## src/rtl/ask_demod.sv

```systemverilog
// ask_demod: ASK demodulator - rectify, integrate over SPB-sample windows, threshold to bits, lock tracking.
// Optional macro ASK_DEMOD_BYTE_EN adds dout_byte/byte_valid with an MSB-first byte assembler.
module ask_demod #(
    parameter int SPB     = 256,
    parameter int THRESH  = SPB * 32,
    parameter int DET_LVL = 16,
    parameter int LOSS_N  = 4
) (
    input  logic       clk,
    input  logic       rst,
    input  logic [7:0] din_ASK,
    output logic       dout_bit,
    output logic       dout_valid,
    output logic       locked
`ifdef ASK_DEMOD_BYTE_EN
    ,
    output logic [7:0] dout_byte,
    output logic       byte_valid
`endif
);
    localparam int CW = $clog2(SPB);
    localparam int AW = CW + 8;

    typedef enum logic {SEARCH, TRACK} state_t;

    state_t          r_state, w_next;
    logic [7:0]      r_amp;
    logic [CW-1:0]   r_cnt;
    logic [AW-1:0]   r_acc;
    logic            r_dec, r_dec_v;
    logic [3:0]      r_loss;
    logic [AW-1:0]   w_sum;
    logic            w_last, w_drop;

    assign w_sum  = r_acc + AW'(r_amp);
    assign w_last = r_cnt == CW'(SPB - 1);
    assign w_drop = r_dec_v && !r_dec && (r_loss == 4'(LOSS_N - 1));
    assign locked = r_state == TRACK;

    // Rectifier: distance of the sample from midscale.
    always_ff @(posedge clk or posedge rst)
        if (rst) r_amp <= '0;
        else     r_amp <= din_ASK[7] ? {1'b0, din_ASK[6:0]} : 8'd128 - din_ASK;

    // State register.
    always_ff @(posedge clk or posedge rst)
        if (rst) r_state <= SEARCH;
        else     r_state <= w_next;

    // Acquire on a strong sample; drop lock when the LOSS_N-th consecutive zero is emitted.
    always_comb begin
        w_next = r_state;
        if (r_state == SEARCH) w_next = (32'(r_amp) >= 32'(DET_LVL)) ? TRACK : SEARCH;
        else if (w_drop)       w_next = SEARCH;
    end

    // Window integrator: the acquiring sample is sample 0; the window's final sum is decided without dropping the next sample.
    always_ff @(posedge clk or posedge rst)
        if (rst) begin
            r_acc   <= '0;
            r_cnt   <= '0;
            r_dec   <= 1'b0;
            r_dec_v <= 1'b0;
        end else if (w_next == SEARCH) begin
            r_acc   <= '0;
            r_cnt   <= '0;
            r_dec_v <= 1'b0;
        end else begin
            r_dec_v <= w_last;
            r_cnt   <= r_cnt + 1'b1;
            if (w_last) begin
                r_dec <= 32'(w_sum) >= 32'(THRESH);
                r_acc <= '0;
            end else
                r_acc <= w_sum;
        end

    // Bit output and consecutive-zero counter.
    always_ff @(posedge clk or posedge rst)
        if (rst) begin
            dout_bit   <= 1'b0;
            dout_valid <= 1'b0;
            r_loss     <= '0;
        end else begin
            dout_valid <= r_dec_v;
            if (r_dec_v) begin
                dout_bit <= r_dec;
                r_loss   <= (r_dec || w_drop) ? 4'd0 : r_loss + 4'd1;
            end
        end

`ifdef ASK_DEMOD_BYTE_EN
    logic [6:0] r_sh;
    logic [2:0] r_bcnt;

    // Byte assembler: every 8th decided bit since acquisition completes an MSB-first byte.
    always_ff @(posedge clk or posedge rst)
        if (rst) begin
            r_sh       <= '0;
            r_bcnt     <= '0;
            dout_byte  <= '0;
            byte_valid <= 1'b0;
        end else begin
            byte_valid <= r_dec_v && r_bcnt == 3'd7;
            if (r_dec_v) r_sh <= {r_sh[5:0], r_dec};
            if (r_dec_v && r_bcnt == 3'd7) dout_byte <= {r_sh, r_dec};
            r_bcnt <= (w_next == SEARCH) ? 3'd0 : r_bcnt + 3'(r_dec_v);
        end
`endif
endmodule
```

## config.mk

```make
export PLATFORM = ihp-sg13g2
export DESIGN_NAME = ask_demod
export DESIGN_NICKNAME = d
export VERILOG_FILES = /design/src/rtl/ask_demod.sv
export SDC_FILE = /design/constraint.sdc
export NUM_CORES = 1
export LEC_CHECK = 0
export ABC_AREA = 1
export BUFFER_PORTS_ARGS = -buffer_cell sg13g2_buf_2
export CORE_MARGIN = 22
export CORE_UTILIZATION = 25
export CTS_BUF_LIST = sg13g2_buf_4 sg13g2_buf_8 sg13g2_buf_16
export DETAILED_ROUTE_END_ITERATION = 12
export SLEW_MARGIN = 40
export SYNTH_ARGS = -nofsm -noshare
export SYNTH_HDL_FRONTEND = slang
export SYNTH_SLANG_ARGS = --single-unit
```

## constraint.sdc

```tcl
create_clock -name clk -period 1.6 [get_ports clk]
set_input_delay 0 -clock clk [delete_from_list [all_inputs] [get_ports clk]]
set_output_delay 0 -clock clk [all_outputs]
set_load 0.02 [all_outputs]
```

======== Word level (Yosys, flattened, before mapping) ========
Cells that the tools add are included.
operators by class
  $add $sub $neg .......................... 4
  magnitude comparators ................... 2
  equal/unequal tests ..................... 2
  mux-type cells .......................... 9
  reduce and logical (&&, ||, !) cells .... 5
operators with widths
  cell                    count
  $mux W16                2
  $add A16 B8 Y16         1
  $ge A16 B14 Y1 const B  1
  $mux W8                 2
  $add A8 B1 Y8 const B   1
  $eq A8 B8 Y1 const B    1
  $ge A8 B5 Y1 const B    1
  $sub A8 B8 Y8 const A   1
  $add A4 B1 Y4 const B   1
  $eq A4 B2 Y1 const B    1
  $mux W1                 4
  $mux W4                 1
  $logic_and A1 B1 Y1     2
  $reduce_and A2 Y1       1
  $logic_not A1 Y1        1
  $logic_or A1 B1 Y1      1
storage, ports and cells
  bits in registers ....................... 41
  input port bits ......................... 10
  output and inout port bits .............. 3
  word-level logic and storage cells ...... 31

======== Logic depth before layout (Yosys ltp) ========
Gate-level depths: netlist (run 1).
  depth after elaboration ................. 6
  depth in mapped cells ................... 18
  depth with buffers taken out ............ 18

======== Least setup slack after synthesis (run 1) ========
No wires, ideal clock.
  path kind ............................... flip-flop to flip-flop
  start ................................... register r_acc[0]
  end ..................................... register r_dec
  setup time .............................. 0.118 ns
  arrival ................................. 1.431 ns
  required time ........................... 1.482 ns
  path slack .............................. 0.051 ns
  stages on the path, launching flop included .. 17
  path buffers ............................ 0
  clock period less this slack ............ 1.549 ns
  cells stage by stage .................... dfrbpq_1 > nand2_2 > o21ai_1 > nand2_2 > nand2_2 > nand2_2 > nand2_2 > nand2_2 > nand2_2 > nand3_1 > nand2_2 > nand3_1 > nor3_2 > nand3_1 > xor2_1 > nor2b_1 > nor2b_2
on the way
  cells in the longest elaborated chain, start to end .. 2
ends and longest elaborated chain
  what                    line  text
  start, declared         29    logic [AW-1:0] r_acc;
  start signal, assigned  75    r_acc <= w_sum;
  $add A16 B8 Y16         35    assign w_sum = r_acc + AW'(r_amp);
  $ge A16 B14 Y1          72    r_dec <= 32'(w_sum) >= 32'(THRESH);
  end signal, assigned    72
  end, declared           30    logic r_dec, r_dec_v;
No other way between the ends.
A chain may end at the register's enable or synchronous reset.

======== Worst setup path in the final report (run 1) ========
Ends and elaborated chain as after synthesis.

==> results.yml, run 1 <==
grt:
  grt_pass1_wl_mm: 8.20
  antenna_found_initial: 0
  overflow: 0
  grt_pass1_vias: 1496
  grt_max_degree: 9
  grt_use_total_pct: 2.80
yosys:
  synthCells: 216
  syn_area_per_cell_sq_um: 16.0
  ys_ff_latch: 41
  synth_fp_nets: 226
  netlist_area_sq_um: 3460
  seq_area_frac_synth_pct: 58.0
  yosysWarnings: 1
  synth.distinct_cells: 19
floorplanning:
  rows: 30
  fp.dieH_um: 162
  initial_core_util_pct: 26.1
  core-area_sq_um: 13300
  pin_count: 13
  nWellTaps: 0
  die_area_sq_um: 26100
  fp.dieW_um: 162
cells_and_area:
  fillers: 889
  mostFrequentLayoutCells: "inv_1 (41), dfrbpq_1 (37), nand2_1 (34)"
  insertedDiodeCount: 0
  layout_commonest_cell: "inv_1"
  fin_cells: 282
  nets: 287
  final_layout_size_suffix_gt1_share_pct: 17.0
  fin_util_pct: 31.2
  area_delta_synth_final_pct: 19.7
clock_tree:
  cts_tree: "done"
  worstSkewPairLatency_ps: 230
  clock_path_buffers: 2
  cts.clk_slew.worst_paths_ps: 40
  cts.root.buffer_cell: "buf_4"
  clock-sinks: 41
  cts_max_level: 3
  numCtsBuffers: 9
worst_setup_path:
  r2r_end: "r_dec"
  r2r_setup_slack_ps: -50
  cp-start-kind: "register"
  end_kind: "register"
  r2r_cells: 16
  crit-reg2reg-launch: "r_acc[0]"
  crit_fanout: 3
  crit_start: "r_acc[0]"
  cp.arrival_ps: 1770
  cp.required_ps: 1720
  crit_type: "reg -> reg"
sta:
  final-max-slew-violation-count: 0
  timing.fmax_ghz: 0.605
  setup_ws_ps: -53.2
  period_share_pct: 103
  worst_pin_slew_ps: 254
  fin_skew_ps: 4.69
  rsz0062_at_grt: "true"
  setup_viol: 2
  drv_fanout: 0
  finalCriticalPeriod_ps: 1650
  hold_viol_final: 0
  slew_headroom_pct: 89.9
hold_path:
  hold_path_class: "in -> async"
power_and_ir_drop:
  peakVddDrop_mv: 6.21
  leakage_nw: 588
  power-per-cell-area_nw_per_um2: 720
  power_w: 0.00299
routing:
  viasPerCell: 5.16
  drt_wl_total_mm: 4.89
  drcViolationCount: 0
  via_count: 1456
  first_pass_iters: 4
  drt-initial-drc-count: 45
  drtAntennaViolNets: 0
  wire_per_inst_um: 17.3
run_status:
  status: "finished, violations left"
  violations: "negative setup slack"
flow_run:
  maxCapViolCount: 0
placed_design:
  portBuffers: 12
  place_inst: 244
  gp_congestion: 0.498
  dp_hpwl_mm: 3.52
## cell families (layout without fill, tap and decap cells)
logic type,count (synthesis),after routing,share of synthesized area (%)
xor+xnor,10,10,4.19
compound gates,26,26,7.02
flops,41,41,58.0
buf+inv,35,101,5.50
simple gates,104,104,25.3
## flip-flops by register name, indices dropped and copies added (netlist names)
| signal | cells |
|---|---|
| dout_valid | 1 |
| locked | 1 |
| r_cnt | 8 |
| r_acc | 16 |
| r_dec | 1 |
| dout_bit | 1 |
| r_dec_v | 1 |
| r_loss | 4 |
| r_amp | 8 |
## power by group
part	switching (W)	internal (W)	total, W
clock	0.000230	0.000219	0.000450
sequential	0.0000988	0.00177	0.00187
combinational	0.000352	0.000312	0.000664
## per-layer routing
layer,track usage [%],part of all wire (%),wire length [um],vias to the layer above
Metal2,6.80,56,2750,603
Metal1,-,-,-,841
Metal3,4.64,43,2090,12
Metal4,0,0.94,46,0
Metal5,0,0,0,-
## cells in the mapped netlist
library cell | n | area share, %
nand2_2 | 8 | 2.5
nand3_1 | 6 | 1.6
xor2_1 | 5 | 2.1
nor2b_1 | 7 | 1.8
o21ai_1 | 13 | 3.4
nand2b_1 | 4 | 1.0
or3_1 | 1 | 0.37
xnor2_1 | 5 | 2.1
a21o_1 | 2 | 0.73
nor4_1 | 4 | 1.3
dfrbpq_1 | 41 | 58
nand2_1 | 35 | 7.3
nor2b_2 | 1 | 0.37
a21oi_1 | 11 | 2.9
nor3_2 | 1 | 0.47
inv_1 | 35 | 5.5
nor2_1 | 24 | 5.0
nor2_2 | 1 | 0.31
nor3_1 | 12 | 3.1
## area by class of cell
type | instances | area (sq um) | area share (%)
clock buffers | 9 | 131 | 3.15
repair buffers | 50 | 475 | 11.5
multi-input cells | 140 | 1290 | 31.2
flip-flops and latches | 41 | 2020 | 48.6
clock inverters | 7 | 38.1 | 0.919
inverters | 35 | 192 | 4.64
## worst max-delay path, stage by stage, from the launching register on
cell and delay, ps:
dfrbpq_2 190, nand2_2 60, o21ai_1 130, nand2_2 90
nand2_2 50, nand2_2 50, nand2_2 40, nand2_2 50
nand2_2 40, nand3_1 110, nand2_2 50, nand3_1 140
nor3_2 120, nand3_1 130, xor2_1 120, nor2b_2 140
nor2b_2 30
## repair_timing
action,CTS,global route
pin swaps,2,1
setup buffers,10,4
endpoints found under the setup margin,3,15
hold buffers,9,0
hold endpoints to repair,8,0
gates resized for setup,4,11
## stage by stage
stage	instance area (sq um)	worst slack [ps]	hold WS, ps	setup TNS [ps]
6_report	4140	-53.2	96.1	-83.3
5_1_grt	4140	-173	104	-726
4_1_cts	4090	-8.06	95.8	-8.06
3_5_place_dp	3690	-55.1	105	-100
3_3_place_gp	3690	17.1	107	0
2_1_floorplan	3460	50.6	32.2	0
## how the worst max path moves through the flow
| stage | slack [ps] | endpoint |
|---|---|---|
| final | -50 | r_dec |
| after global routing | -170 | r_dec |
| after CTS | -8 | r_dec |
| after detailed placement | -60 | r_dec |
| after global placement | 20 | r_dec |
| after floorplan | 50 | r_dec |
Note: power is estimated with default switching activity, not from simulation.
==> run 2, diff against run 1 <==
- CTS_CLUSTER_DIAMETER: unset -> 50
- MAX_ROUTING_LAYER: unset -> Metal4
==> results.yml, run 2 (same netlist as run 1, synthesis figures left out) <==
routing:
  first_pass_iters: 4
  wire_per_inst_um: 17.4
  via_count: 1457
  drtAntennaViolNets: 0
  viasPerCell: 5.17
  drt_wl_total_mm: 4.90
  drcViolationCount: 0
  drt-initial-drc-count: 31
sta:
  worst_pin_slew_ps: 255
  timing.fmax_ghz: 0.607
  drv_fanout: 0
  finalCriticalPeriod_ps: 1650
  setup_ws_ps: -47.8
  hold_viol_final: 0
  slew_headroom_pct: 89.8
  tns_ps: -75.6
  fin_skew_ps: 3.97
  final-max-slew-violation-count: 0
  period_share_pct: 103
  setup_viol: 2
  rsz0062_at_grt: "true"
cells_and_area:
  mostFrequentLayoutCells: "inv_1 (41), dfrbpq_1 (37), nand2_1 (34)"
  fillers: 889
  area_delta_synth_final_pct: 19.7
  fin_cells: 282
  largest-register: "r_acc"
  multiInputGateArea_sq_um: 1290
  layout_commonest_cell: "inv_1"
  final_layout_size_suffix_gt1_share_pct: 17.0
  largest_reg_flops: 16
  nets: 287
  fin_util_pct: 31.2
  reg_top3: "r_acc x16, r_amp x8, r_cnt x8"
  insertedDiodeCount: 0
  seqCellArea_sq_um: 2020
run_status:
  violations: "negative setup slack"
  status: "finished, violations left"
clock_tree:
  cts.root.buffer_cell: "buf_4"
  cts_tree: "done"
  clock-sinks: 41
  cts_max_level: 3
  cts.clk_slew.worst_paths_ps: 40
  clock_path_buffers: 2
  numCtsBuffers: 9
  worstSkewPairLatency_ps: 230
power_and_ir_drop:
  power-per-cell-area_nw_per_um2: 720
  clkPwrFrac_pct: 15.1
  power_frac_seq_pct: 62.7
  internal_power_w: 0.00230
  comb_power_share_pct: 22.2
  switchingPower_w: 0.000679
  power_w: 0.00298
  leakage_nw: 588
  peakVddDrop_mv: 6.21
  switching_share_pct: 22.8
floorplanning:
  fp.dieH_um: 162
  core-area_sq_um: 13300
  pin_count: 13
  rows: 30
  nWellTaps: 0
  fp.dieW_um: 162
  initial_core_util_pct: 26.1
  die_area_sq_um: 26100
worst_setup_path:
  cp.arrival_ps: 1770
  crit_fanout: 3
  crit_type: "reg -> reg"
  path_buf_inv: 0
  cp-start-kind: "register"
  slowest_delay_ps: 190
  crit_family: "simple AND/OR/NAND/NOR gates"
  slowest_stage: "dfrbpq_2"
  crit_chain: "nand2_2, o21ai_1, nand2_2, nand2_2, nand2_2, nand2_2, nand2_2, nand2_2, nand3_1, nand2_2, nand3_1, nor3_2, nand3_1, xor2_1, nor2b_2, nor2b_2"
  crit_top_cell: "nand2_2"
  cp.required_ps: 1720
  end_kind: "register"
grt:
  grt_pass1_wl_mm: 8.21
  grt_max_degree: 9
  grt_pass1_vias: 1512
  antenna_found_initial: 0
  grt_use_total_pct: 3.89
  overflow: 0
flow_run:
  maxCapViolCount: 0
placed_design:
  place_inst: 244
  gp_congestion: 0.605
  dp_hpwl_mm: 3.52
  pre_cts_slack_ps: -55.1
  portBuffers: 12
hold_path:
  hold_path_class: "in -> async"
## run 2: cell counts in the layout (fill, tap and decap cells not counted)
No cell type changed its count.
## run 2: final cells by class
class / instances / share of cell area, %
Clock inverter: 7 / 0.919
Inverter: 35 / 4.64
Multi-Input combinational cell: 140 / 31.2
Clock buffer: 9 / 3.15
Timing Repair Buffer: 50 / 11.5
Sequential cell: 41 / 48.6
## run 2: path summary, 6_finish.rpt
| path | start | slack, ps | to | cells after the start |
|---|---|---|---|---|
| min reg2reg | r_dec_v | 240 | dout_valid | 0 |
| max reg2reg | r_acc[0] | -50 | r_dec | 16 |
| max in group asynchronous | rst | 1020 | r_acc[11] | 4 |
| min in group clk | r_dec_v | 240 | dout_valid | 0 |
| max | r_acc[0] | -50 | r_dec | 16 |
| min | rst | 90 | r_loss[3] | 2 |
## run 2: repair_timing
item	CTS	global route
setup buffers	10	4
pin swaps	2	1
endpoints found under the setup margin	3	15
endpoints found under the hold margin	8	0
hold buffers	9	0
resized for setup	4	11
## run 2: worst reg2reg max path: stages, from the launching register on
cell and delay (ps):
dfrbpq_2 190, nand2_2 60, o21ai_1 130, nand2_2 90, nand2_2 50, nand2_2 50, nand2_2 40, nand2_2 50
nand2_2 40, nand3_1 110, nand2_2 50, nand3_1 140, nor3_2 120, nand3_1 130, xor2_1 120, nor2b_2 140
nor2b_2 30
## run 2: per-stage QoR
step / instance area (sq um) / hold WS [ps]
2_1_floorplan: 3460 / 32.2
3_3_place_gp: 3690 / 107
3_5_place_dp: 3690 / 105
4_1_cts: 4090 / 95.8
5_1_grt: 4140 / 103
6_report: 4140 / 93.7
## run 2: power by group through the flow
stage | Combinational (W) | Sequential (W) | Clock, W
finish | 0.000663 | 0.00187 | 0.000450
global route | 0.000748 | 0.00189 | 0.000501
CTS | 0.000636 | 0.00187 | 0.000466
detailed placement | 0.000573 | 0.00188 | 0
global placement | 0.000557 | 0.00188 | 0
floorplan | 0.000463 | 0.00186 | 0
## run 2: metal layers
metal	wire length (um)	part of all wire [%]	track usage, %
Metal3	2100	43	4.64
Metal4	30	0.61	0
Metal5	0	0	-
Metal2	2770	57	6.80
==> run 3, diff against run 2 <==
- CORE_MARGIN: 22 -> unset
==> results.yml, run 3 (same netlist as run 1, synthesis figures left out) <==
floorplanning:
  fp.dieW_um: 153
  fp.dieH_um: 153
  pin_count: 13
  core-area_sq_um: 13300
  die_area_sq_um: 23300
  initial_core_util_pct: 26.1
  nWellTaps: 0
  rows: 30
sta:
  final-max-slew-violation-count: 0
  drv_fanout: 0
  hold_viol_final: 0
  rsz0062_at_grt: "true"
  period_share_pct: 105
  slew_headroom_pct: 90.5
  whs_ps: 99.7
  setup_ws_ps: -85.1
  timing.fmax_ghz: 0.593
  finalCriticalPeriod_ps: 1690
  worst_pin_slew_ps: 239
  setup_viol: 6
  tns_ps: -285
  fin_skew_ps: 6.35
placed_design:
  portBuffers: 12
  gp_congestion: 0.584
  pre_cts_slack_ps: -7.83
  dp_hpwl_mm: 3.45
  dpl_cell_area_sq_um: 3680
  place_inst: 243
clock_tree:
  numCtsBuffers: 9
  cts_max_level: 3
  worstSkewPairLatency_ps: 230
  cts.root.buffer_cell: "buf_4"
  clock_path_buffers: 2
  cts.clk_slew.worst_paths_ps: 40
  cts_tree: "done"
  clock-sinks: 41
routing:
  viasPerCell: 5.26
  drcViolationCount: 0
  wire_per_inst_um: 17.8
  drt-initial-drc-count: 76
  drtAntennaViolNets: 0
  drt_wl_total_mm: 5.18
  via_count: 1530
  first_pass_iters: 4
run_status:
  status: "finished, violations left"
  violations: "negative setup slack"
cells_and_area:
  mostFrequentLayoutCells: "inv_1 (41), dfrbpq_1 (39), nand2_1 (30)"
  largest-register: "r_acc"
  layout_commonest_cell: "inv_1"
  largest_reg_flops: 16
  insertedDiodeCount: 0
  seqCellArea_sq_um: 2010
  reg_top3: "r_acc x16, r_amp x8, r_cnt x8"
  nets: 296
  fin_cells: 291
  multiInputGateArea_sq_um: 1330
  final_layout_size_suffix_gt1_share_pct: 20.3
  fillers: 879
  fin_area_sq_um: 4260
  area_delta_synth_final_pct: 23.1
worst_setup_path:
  crit_family: "simple AND/OR/NAND/NOR gates"
  end_kind: "register"
  crit_type: "reg -> reg"
  crit_chain: "nand2_2, o21ai_1, nand2_2, nand2_2, nand2_2, nand2_2, nand2_2, nand2_2, nand3_1, nand2_2, nand3_1, nor3_2, nand3_1, xor2_1, nor2b_2, nor2b_2"
  crit_fanout: 3
  path_buf_inv: 0
  cp.required_ps: 1710
  cp.arrival_ps: 1800
  cp-start-kind: "register"
  slowest_stage: "dfrbpq_2"
  slowest_delay_ps: 190
  r2r_setup_slack_ps: -90
  crit_top_cell: "nand2_2"
power_and_ir_drop:
  peakVddDrop_mv: 7.77
  power-per-cell-area_nw_per_um2: 731
  leakage_nw: 584
grt:
  overflow: 0
  grt_pass1_wl_mm: 8.97
  grt_max_degree: 9
  grt_use_total_pct: 4.66
  grt_pass1_vias: 1594
  antenna_found_initial: 0
hold_path:
  hold_path_class: "in -> async"
flow_run:
  maxCapViolCount: 0
run 3: cell types whose count changed in the layout (fill, tap and decap cells not counted), moves of 3 or more:
cell,previous run,this run
buf_1,24,27
nand2_1,34,30
buf_2,17,22
nand2_2,9,13
run 3: area by class of cell:
| cell class | instances | share of cell area, % |
|---|---|---|
| clock inverter | 7 | 0.894 |
| clock buffer | 9 | 3.07 |
| sequential | 41 | 47.2 |
| inverter | 35 | 4.51 |
| timing repair buffer | 59 | 13.1 |
| multi-input combinational | 140 | 31.2 |
run 3: layer usage:
metal	GRT usage, %	routed length (um)	vias to the layer above
Metal3	5.29	2100	37
Metal5	-	0	-
Metal4	0	175	0
Metal2	8.48	2910	631
Metal1	-	-	862
run 3: worst paths after layout:
check / start / endpoint / cells past startpoint
setup / recovery: r_amp[0] / r_dec / 16
hold / removal: rst / r_loss[2] / 2
setup reg to reg: r_amp[0] / r_dec / 16
hold reg to reg: r_dec_v / dout_valid / 0
max in group asynchronous: rst / r_acc[3] / 4
min in group clk: r_dec_v / dout_valid / 0
run 3: power by group:
part,internal (W),switching (W)
Sequential,0.00177,0.000102
Clock,0.000219,0.000233
Combinational,0.000387,0.000404
run 3: repair_timing:
action                                  CTS  global route
pin swaps                                 2            13
endpoints found under the hold margin     8             0
gates cloned                              0             0
endpoints found under the setup margin    2            15
gates resized for setup                   1            24
hold buffers                             10             0
setup buffers                            26             8
run 3: stage by stage:
stage	power, W	util [%]
after floorplan	0.00232	-
after global placement	0.00243	27.7
after detailed placement	0.00245	27.7
after CTS	0.00307	31.7
after global routing	0.00330	32.1
final	0.00312	32.1
